**config.mk**
```make
export PLATFORM = asap7
export DESIGN_NAME = dram_lane_responder_flat
export DESIGN_NICKNAME = d
export VERILOG_FILES = /design/src/rtl/dram_lane_pkg.sv /design/src/rtl/dram_lane_responder_if.sv /design/src/rtl/dram_mem_array.sv /design/src/rtl/dram_lane_responder.sv /design/src/flat_wrapper.sv
export SDC_FILE = /design/constraint.sdc
export NUM_CORES = 2
export LEC_CHECK = 0
export ABC_AREA = 1
export BUFFER_PORTS_ARGS = -buffer_cell BUFx2_ASAP7_75t_R
export CORE_UTILIZATION = 30
export CORNER = BC
export DETAILED_ROUTE_END_ITERATION = 12
export GPL_ROUTABILITY_DRIVEN = 1
export PLACE_DENSITY = 0.57
export SYNTH_ARGS = -nofsm -noshare
export SYNTH_HDL_FRONTEND = slang
export SYNTH_SLANG_ARGS = --single-unit
```
**constraint.sdc**
```tcl
# times in ps, capacitances in fF
create_clock -name clk -period 590 [get_ports clk]
set_input_delay 118 -clock clk [delete_from_list [all_inputs] [get_ports clk]]
set_output_delay 118 -clock clk [all_outputs]
set_load 3 [all_outputs]
```
**src/rtl/dram_lane_pkg.sv**
```systemverilog
`default_nettype none
// ============================================================================
// Module      : dram_lane_pkg
// Description : Shared widths, pair-state encoding and pair-mode constants
//               for the DRAM lane responder.
// Revision    : 1.0 - initial release
// ============================================================================
package dram_lane_pkg;

   localparam int DATA_W_DEF = 8;
   localparam int ADDR_W_DEF = 8;

   // Pair tracker: waiting for a lane-1 beat, or holding one and waiting for lane 2.
   typedef enum logic {
      IDLE  = 1'b0,
      HAVE1 = 1'b1
   } pair_state_t;

   // Value of write_en latched with the lane-1 beat.
   localparam logic MODE_FETCH = 1'b0;
   localparam logic MODE_STORE = 1'b1;

endpackage
`default_nettype wire

```
**src/rtl/dram_lane_responder_if.sv**
```systemverilog
`default_nettype none
// ============================================================================
// Module      : dram_lane_responder_if
// Description : Controller beat bus, host preload port and error flag of the
//               DRAM lane responder. The controller/host side is the master,
//               the responder is the slave.
// Revision    : 1.0 - initial release
// ============================================================================
interface dram_lane_responder_if
   import dram_lane_pkg::*;
#(
   parameter int DATA_W = DATA_W_DEF,
   parameter int ADDR_W = ADDR_W_DEF
);

   // controller beat protocol
   logic              en1;
   logic              en2;
   logic [ADDR_W-1:0] dram_address;
   logic              write_en;
   logic [DATA_W-1:0] wr_data1;
   logic [DATA_W-1:0] wr_data2;
   logic [DATA_W-1:0] rd_data1;
   logic [DATA_W-1:0] rd_data2;
   logic              rd_valid;
   logic              wr_done;

   // host preload
   logic              host_we;
   logic [ADDR_W-1:0] host_addr;
   logic [DATA_W-1:0] host_data;
   logic              host_ready;

   // protocol error flag
   logic              seq_err;
   logic              err_clr;

   modport master (
      output en1, en2, dram_address, write_en, wr_data1, wr_data2,
      output host_we, host_addr, host_data, err_clr,
      input  rd_data1, rd_data2, rd_valid, wr_done, host_ready, seq_err
   );

   modport slave (
      input  en1, en2, dram_address, write_en, wr_data1, wr_data2,
      input  host_we, host_addr, host_data, err_clr,
      output rd_data1, rd_data2, rd_valid, wr_done, host_ready, seq_err
   );

endinterface
`default_nettype wire

```
**src/rtl/dram_mem_array.sv**
```systemverilog
`default_nettype none
// ============================================================================
// Module      : dram_mem_array
// Description : Single-port synchronous RAM with two lane read registers.
//               One shared address; reads return the pre-write contents.
//               The array itself is not reset, only the read registers are.
// Revision    : 1.0 - initial release
// ============================================================================
module dram_mem_array
   import dram_lane_pkg::*;
#(
   parameter int DATA_W = DATA_W_DEF,
   parameter int ADDR_W = ADDR_W_DEF
) (
   input  wire logic              clk,
   input  wire logic              rst,
   input  wire logic              i_we,
   input  wire logic [ADDR_W-1:0] i_addr,
   input  wire logic [DATA_W-1:0] i_wdata,
   input  wire logic              i_rd_en1,
   input  wire logic              i_rd_en2,
   output logic      [DATA_W-1:0] o_rd_q1,
   output logic      [DATA_W-1:0] o_rd_q2
);

   localparam int DEPTH = 1 << ADDR_W;

   logic [DATA_W-1:0] r_mem [DEPTH];
   logic [DATA_W-1:0] r_rd_q1;
   logic [DATA_W-1:0] r_rd_q2;

   // Array write; contents deliberately survive reset.
   always_ff @(posedge clk) begin
      if (i_we) begin
         r_mem[i_addr] <= i_wdata;
      end
   end

   // Lane read registers; non-blocking sampling gives read-before-write.
   always_ff @(posedge clk) begin
      if (rst) begin
         r_rd_q1 <= '0;
         r_rd_q2 <= '0;
      end else begin
         if (i_rd_en1) begin
            r_rd_q1 <= r_mem[i_addr];
         end
         if (i_rd_en2) begin
            r_rd_q2 <= r_mem[i_addr];
         end
      end
   end

   assign o_rd_q1 = r_rd_q1;
   assign o_rd_q2 = r_rd_q2;

endmodule
`default_nettype wire

```
**src/rtl/dram_lane_responder.sv**
```systemverilog
`default_nettype none
// ============================================================================
// Module      : dram_lane_responder
// Description : Memory-side responder for the two-beat strobe protocol of the
//               matrix-multiply DRAM controller. Detects lane beats on enable
//               rising edges, pairs them, fetches/stores lane words and
//               flags protocol violations. Host preload yields to beats.
// Revision    : 1.0 - initial release
// ============================================================================
module dram_lane_responder
   import dram_lane_pkg::*;
#(
   parameter int DATA_W = DATA_W_DEF,
   parameter int ADDR_W = ADDR_W_DEF
) (
   input wire logic                clk,
   input wire logic                rst,
   dram_lane_responder_if.slave    bus
);

   logic              r_en1_q;
   logic              r_en2_q;
   logic              w_rise1;
   logic              w_rise2;
   logic              w_beat1;
   logic              w_beat2;
   logic              w_both;

   pair_state_t       r_state;
   pair_state_t       w_state_nxt;
   logic              r_pair_mode;
   logic              w_pair_mode_nxt;
   logic              r_lane1_ok;
   logic              w_lane1_ok_nxt;
   logic              w_err_set;
   logic              w_complete;

   logic              r_seq_err;
   logic              r_rd_valid;
   logic              r_wr_done;
   logic              w_host_ready;

   logic              w_mem_we;
   logic [ADDR_W-1:0] w_mem_addr;
   logic [DATA_W-1:0] w_mem_wdata;
   logic              w_rd_en1;
   logic              w_rd_en2;
   logic [DATA_W-1:0] w_rd_q1;
   logic [DATA_W-1:0] w_rd_q2;

   // Rising edges; gated by rst so nothing is serviced while in reset.
   assign w_rise1 = bus.en1 & ~r_en1_q & ~rst;
   assign w_rise2 = bus.en2 & ~r_en2_q & ~rst;
   assign w_beat1 = w_rise1 & ~w_rise2;
   assign w_beat2 = w_rise2 & ~w_rise1;
   assign w_both  = w_rise1 & w_rise2;

   // Host preload only gets the single RAM port when no beat needs it.
   assign w_host_ready = bus.host_we & ~(w_beat1 | w_beat2) & ~rst;

   // Previous enable levels for edge detection.
   always_ff @(posedge clk) begin
      if (rst) begin
         r_en1_q <= 1'b0;
         r_en2_q <= 1'b0;
      end else begin
         r_en1_q <= bus.en1;
         r_en2_q <= bus.en2;
      end
   end

   // Pair tracker state, latched mode and lane-1 qualifier.
   always_ff @(posedge clk) begin
      if (rst) begin
         r_state     <= IDLE;
         r_pair_mode <= MODE_FETCH;
         r_lane1_ok  <= 1'b0;
      end else begin
         r_state     <= w_state_nxt;
         r_pair_mode <= w_pair_mode_nxt;
         r_lane1_ok  <= w_lane1_ok_nxt;
      end
   end

   // Pair tracker next state: completion needs a qualified lane 1 of the same mode.
   always_comb begin
      w_state_nxt     = r_state;
      w_pair_mode_nxt = r_pair_mode;
      w_lane1_ok_nxt  = r_lane1_ok;
      w_err_set       = 1'b0;
      w_complete      = 1'b0;
      if (w_both) begin
         // Colliding edges disqualify any held lane 1.
         w_err_set      = 1'b1;
         w_lane1_ok_nxt = 1'b0;
      end else begin
         case (r_state)
            IDLE: begin
               if (w_beat1) begin
                  w_pair_mode_nxt = bus.write_en;
                  w_lane1_ok_nxt  = 1'b1;
                  w_state_nxt     = HAVE1;
               end else if (w_beat2) begin
                  w_err_set = 1'b1;
               end
            end
            HAVE1: begin
               if (w_beat1) begin
                  // A fresh lane 1 restarts the pair.
                  w_pair_mode_nxt = bus.write_en;
                  w_lane1_ok_nxt  = 1'b1;
               end else if (w_beat2) begin
                  if (r_lane1_ok && (bus.write_en == r_pair_mode)) begin
                     w_complete = 1'b1;
                  end else begin
                     w_err_set = 1'b1;
                  end
                  w_lane1_ok_nxt = 1'b0;
                  w_state_nxt    = IDLE;
               end
            end
            default: begin
               w_state_nxt    = IDLE;
               w_lane1_ok_nxt = 1'b0;
            end
         endcase
      end
   end

   // Completion pulses line up with the lane-2 read data / write.
   always_ff @(posedge clk) begin
      if (rst) begin
         r_rd_valid <= 1'b0;
         r_wr_done  <= 1'b0;
      end else begin
         r_rd_valid <= w_complete & (bus.write_en == MODE_FETCH);
         r_wr_done  <= w_complete & (bus.write_en == MODE_STORE);
      end
   end

   // Sticky error flag; a new error outranks a clear.
   always_ff @(posedge clk) begin
      if (rst) begin
         r_seq_err <= 1'b0;
      end else if (w_err_set) begin
         r_seq_err <= 1'b1;
      end else if (bus.err_clr) begin
         r_seq_err <= 1'b0;
      end
   end

   // RAM port sharing: a beat owns the port, otherwise the host preload.
   assign w_rd_en1    = w_beat1 & ~bus.write_en;
   assign w_rd_en2    = w_beat2 & ~bus.write_en;
   assign w_mem_we    = ((w_beat1 | w_beat2) & bus.write_en) | w_host_ready;
   assign w_mem_addr  = (w_beat1 | w_beat2) ? bus.dram_address : bus.host_addr;
   assign w_mem_wdata = w_beat1 ? bus.wr_data1 :
                        w_beat2 ? bus.wr_data2 : bus.host_data;

   dram_mem_array #(
      .DATA_W (DATA_W),
      .ADDR_W (ADDR_W)
   ) u_mem (
      .clk      (clk),
      .rst      (rst),
      .i_we     (w_mem_we),
      .i_addr   (w_mem_addr),
      .i_wdata  (w_mem_wdata),
      .i_rd_en1 (w_rd_en1),
      .i_rd_en2 (w_rd_en2),
      .o_rd_q1  (w_rd_q1),
      .o_rd_q2  (w_rd_q2)
   );

   assign bus.rd_data1   = w_rd_q1;
   assign bus.rd_data2   = w_rd_q2;
   assign bus.rd_valid   = r_rd_valid;
   assign bus.wr_done    = r_wr_done;
   assign bus.seq_err    = r_seq_err;
   assign bus.host_ready = w_host_ready;

endmodule
`default_nettype wire

```
**src/flat_wrapper.sv**
```systemverilog
// flat-port wrapper written by rule: the top's interface ports become plain ports
module dram_lane_responder_flat import dram_lane_pkg::*;
#(
   parameter int DATA_W = DATA_W_DEF,
   parameter int ADDR_W = ADDR_W_DEF
)
  (clk, rst, bus_en1, bus_en2, bus_dram_address, bus_write_en, bus_wr_data1, bus_wr_data2, bus_host_we, bus_host_addr, bus_host_data, bus_err_clr, bus_rd_data1, bus_rd_data2, bus_rd_valid, bus_wr_done, bus_host_ready, bus_seq_err);
  dram_lane_responder_if #(.DATA_W(DATA_W), .ADDR_W(ADDR_W)) bus_i ();
  input wire logic clk;
  input wire logic rst;
  input wire logic [$bits(bus_i.en1)-1:0] bus_en1;
  input wire logic [$bits(bus_i.en2)-1:0] bus_en2;
  input wire logic [$bits(bus_i.dram_address)-1:0] bus_dram_address;
  input wire logic [$bits(bus_i.write_en)-1:0] bus_write_en;
  input wire logic [$bits(bus_i.wr_data1)-1:0] bus_wr_data1;
  input wire logic [$bits(bus_i.wr_data2)-1:0] bus_wr_data2;
  input wire logic [$bits(bus_i.host_we)-1:0] bus_host_we;
  input wire logic [$bits(bus_i.host_addr)-1:0] bus_host_addr;
  input wire logic [$bits(bus_i.host_data)-1:0] bus_host_data;
  input wire logic [$bits(bus_i.err_clr)-1:0] bus_err_clr;
  output wire logic [$bits(bus_i.rd_data1)-1:0] bus_rd_data1;
  output wire logic [$bits(bus_i.rd_data2)-1:0] bus_rd_data2;
  output wire logic [$bits(bus_i.rd_valid)-1:0] bus_rd_valid;
  output wire logic [$bits(bus_i.wr_done)-1:0] bus_wr_done;
  output wire logic [$bits(bus_i.host_ready)-1:0] bus_host_ready;
  output wire logic [$bits(bus_i.seq_err)-1:0] bus_seq_err;
  assign bus_i.en1 = bus_en1;
  assign bus_i.en2 = bus_en2;
  assign bus_i.dram_address = bus_dram_address;
  assign bus_i.write_en = bus_write_en;
  assign bus_i.wr_data1 = bus_wr_data1;
  assign bus_i.wr_data2 = bus_wr_data2;
  assign bus_i.host_we = bus_host_we;
  assign bus_i.host_addr = bus_host_addr;
  assign bus_i.host_data = bus_host_data;
  assign bus_i.err_clr = bus_err_clr;
  assign bus_rd_data1 = bus_i.rd_data1;
  assign bus_rd_data2 = bus_i.rd_data2;
  assign bus_rd_valid = bus_i.rd_valid;
  assign bus_wr_done = bus_i.wr_done;
  assign bus_host_ready = bus_i.host_ready;
  assign bus_seq_err = bus_i.seq_err;
  dram_lane_responder #(.DATA_W(DATA_W), .ADDR_W(ADDR_W)) u_core (.clk(clk), .rst(rst), .bus(bus_i));
endmodule
```
==> key figures <==
Floorplanning
  – Rows: 274
  – Die ar.: 5810 µm²
  – Chip height: 76.2 µm
  – I/O pins: 67
  – Core Region: 5490 µm²
  – Die W: 76.2 µm
  – Starting Density: 0.301

Routing
  – First drt pass iteration count: 5
  – Via/cell ratio: 7.88
  – DRT antenna net count: 0
  – Initial DRC count: 1755
  – Post-route DRC: 0
  – DR WL/cell: 2.96 µm
  – Total routed wirelength: 42500 µm
  – DR vias: 113000

Finish
  – Most frequent cells in the layout: OAI21x1 (2436), INVx1 (2084), AO21x1 (2084)
  – Layout Nets: 13500
  – Finished Core Util: 0.312
  – Antenna cells: 0
  – Fin area: 1710 µm²
  – Synth-to-layout area growth: 3.49%
  – Most common cell after layout, fill and taps aside: OAI21x1
  – Post-Layout Cell Count: 14400
  – Filler cells: 25700
  – Multi-input gate area: 867 µm²
  – Share of layout cells above drive strength 1: 0.0765
  – Reg area: 604 µm²

Logic synthesis
  – Post-synthesis cell count: 13900
  – Top_reg_cell synth: DFFHQNx1
  – Async SR Flop Fraction: 0
  – Mapped cell area: 1650 µm²
  – YS warnings: 1
  – Yosys cell types: 26
  – Sequential area share after synthesis: 0.366
  – Synthesized flop and latch total: 2072
  – Syn Nets: 13900
  – Syn avg cell area: 0.119 µm²

Worst hold path
  – Hold Path Origin: bus_write_en
  – HP Class: in -> reg
  – Hold EP: u_core.bus.wr_done
  – Hold depth: 2

Placement
  – PortBufs: 66
  – Routability cong.: 0.574
  – Setup WS pre-CTS: 40.4 ps
  – Dpl cell area: 1650 µm²
  – # placed instances: 14100
  – Detail Placement HPWL: 29000 µm

Critical path
  – Worst Path Max Fanout: 48
  – Startpoint Class: flop
  – Critical Path AT: 557 ps
  – Reg2reg setup slack: 119 ps
  – CP required: 676 ps
  – Worst r2r src: u_core.r_en2_q
  – Max stage delay on crit path: 55 ps
  – Worst path slowest cell: BUFx3
  – Worst reg2reg endpoint: u_core.u_mem.o_rd_q2[0]
  – Setup CP Type: reg -> reg
  – Crit. End Element: flop
  – Critical path, cell by cell: NAND2x1 -> NOR2x1 -> XOR2x2 -> NOR2x2 -> BUFx6f -> BUFx3 -> OAI21x1 -> AOI21x1 -> OAI21x1 -> NAND2x1 -> OAI21x1 -> NAND2x1 -> OAI21x1 -> NAND2x1 -> NOR2x1 -> AOI21x1
  – Worst Setup SP: u_core.r_en2_q
  – FF-to-FF path depth: 16

Timing
  – Total Neg Setup Slack: 0 ps
  – RSZ-0062 raised after global routing: no
  – WHS: 32.8 ps
  – Final setup fails: 0
  – Fin crit share: 0.798
  – Slew @ Worst Pin: 260 ps
  – Slew Viols, Final: 0
  – Setup WS post-layout: 119 ps
  – Final Hold Fails: 0
  – Clk_skew: 13.9 ps
  – Slew headroom: 0.188
  – Max frequency: 2120 MHz
  – Min Tclk post-route: 471 ps

Clock network
  – Hold bufs inserted after CTS: 3
  – Clock slew at reported path FFs: 15 ps
  – Clock Latency Late Sink: 111 ps
  – Clk buf depth: 4
  – CTS resizes: 0
  – Post-CTS setup repair buffer count: 0
  – Max H-tree Level: 3
  – Num CTS Buffers: 113
  – Clk root buf: BUFx16f
  – Clk sinks: 2072
  – CTS tree: done

Global route
  – Vias in the first global route: 95700
  – Total GRT Usage: 0.0856
  – Overflow after GRT: 0
  – First-pass GRT wire length: 61400 µm
  – Pin count of the biggest net entering global routing: 69

Job
  – Max cap viols: 0

Power
  – Maximum VDD drop: 3.93 mV
  – PD cells: 8000 nW/µm²
  – P_leak: 1090 nW
  – Tot Pwr: 13.7 mW

Outcome
  – Status: complete, no violations
[cell type report]
type	instances	area share
sequential	2072	0.353
timing repair buffer	574	0.0349
inverter	2086	0.0534
multi-input combinational	8592	0.507
clock buffer	179	0.0355
clock inverter	26	0.00205
tap	824	0.0141
[report_power, final]
part | internal (mW) | leakage (nW) | switching (mW)
clock network | 3.09 | 63.7 | 2.03
logic | 0.679 | 688 | 1.80
registers | 5.98 | 341 | 0.106
[logic make-up (layout without fill, tap and decap cells)]
group | count (synthesis) | after routing | synth area share
AOI/OAI and AO/OA | 5572 | 5572 | 0.357
buffers and inverters | 3231 | 2865 | 0.110
DFF | 2072 | 2072 | 0.366
and+or+nand+nor | 3019 | 3019 | 0.167
xor gates and xnor gates | 1 | 1 | 0.0000971
[worst max-delay path by stage]
stage                                       endpoint  slack, ps
final                        u_core.u_mem.o_rd_q2[0]        119
after global routing         u_core.u_mem.o_rd_q1[0]        111
after CTS                             bus_host_ready        136
after detailed placement    u_core.u_mem.r_mem[5][0]         40
after global placement    u_core.u_mem.r_mem[116][0]         39
after floorplan              u_core.u_mem.o_rd_q1[0]        179
[critical path: cells and delay by family, from the launching register on]
family | cells | cell delay [ps]
compound gates | 6 | 71
flops | 1 | 43
buf+inv | 2 | 78
simple gates | 7 | 139
xor+xnor | 1 | 37
[synthesized netlist by cell type, types with 4 or more instances]
| master | n | area (µm²) |
|---|---|---|
| BUFx2 | 838 | 61.1 |
| DFFHQNx1 | 2072 | 604 |
| BUFx5 | 7 | 0.816 |
| AND3x1 | 20 | 1.75 |
| INVx1 | 2084 | 91.2 |
| AND2x2 | 11 | 0.962 |
| BUFx4 | 17 | 1.74 |
| NOR2x2 | 4 | 0.583 |
| BUFx12f | 4 | 1.05 |
| BUFx6f | 24 | 3.50 |
| BUFx4f | 14 | 1.63 |
| OAI21x1 | 2436 | 284 |
| NAND2x1 | 701 | 61.3 |
| BUFx3 | 241 | 21.1 |
| NOR2x1 | 2072 | 181 |
| NAND2x2 | 197 | 28.7 |
| AO21x1 | 2084 | 182 |
| AND2x4 | 13 | 1.90 |
| OA21x2 | 5 | 0.510 |
| AOI21x1 | 1044 | 122 |
[metal layers]
metal  track usage  routed length [µm]  vias to the layer above  share of wire
M1               -                   -                    43200              -
M2           0.215               18000                    64800           0.42
M3           0.173               20400                     4714           0.48
M4          0.0177                3410                      338          0.080
M5         0.00979                 664                        2          0.016
M6               0                   1                        0       0.000024
M7               0                   0                        -              0
[registers in the layout, summed over array words and instances, names as in the netlist]
| register | count |
|---|---|
| u_core.r_state | 1 |
| u_core.r_lane1_ok | 1 |
| u_core.r_en2_q | 1 |
| u_core.u_mem.o_rd_q2 | 8 |
| u_core.u_mem.r_mem | 2048 |
| u_core.bus.wr_done | 1 |
| u_core.u_mem.o_rd_q1 | 8 |
| u_core.bus.rd_valid | 1 |
| u_core.bus.seq_err | 1 |
| u_core.r_pair_mode | 1 |
| u_core.r_en1_q | 1 |
Power figures use the tool's default switching activity.
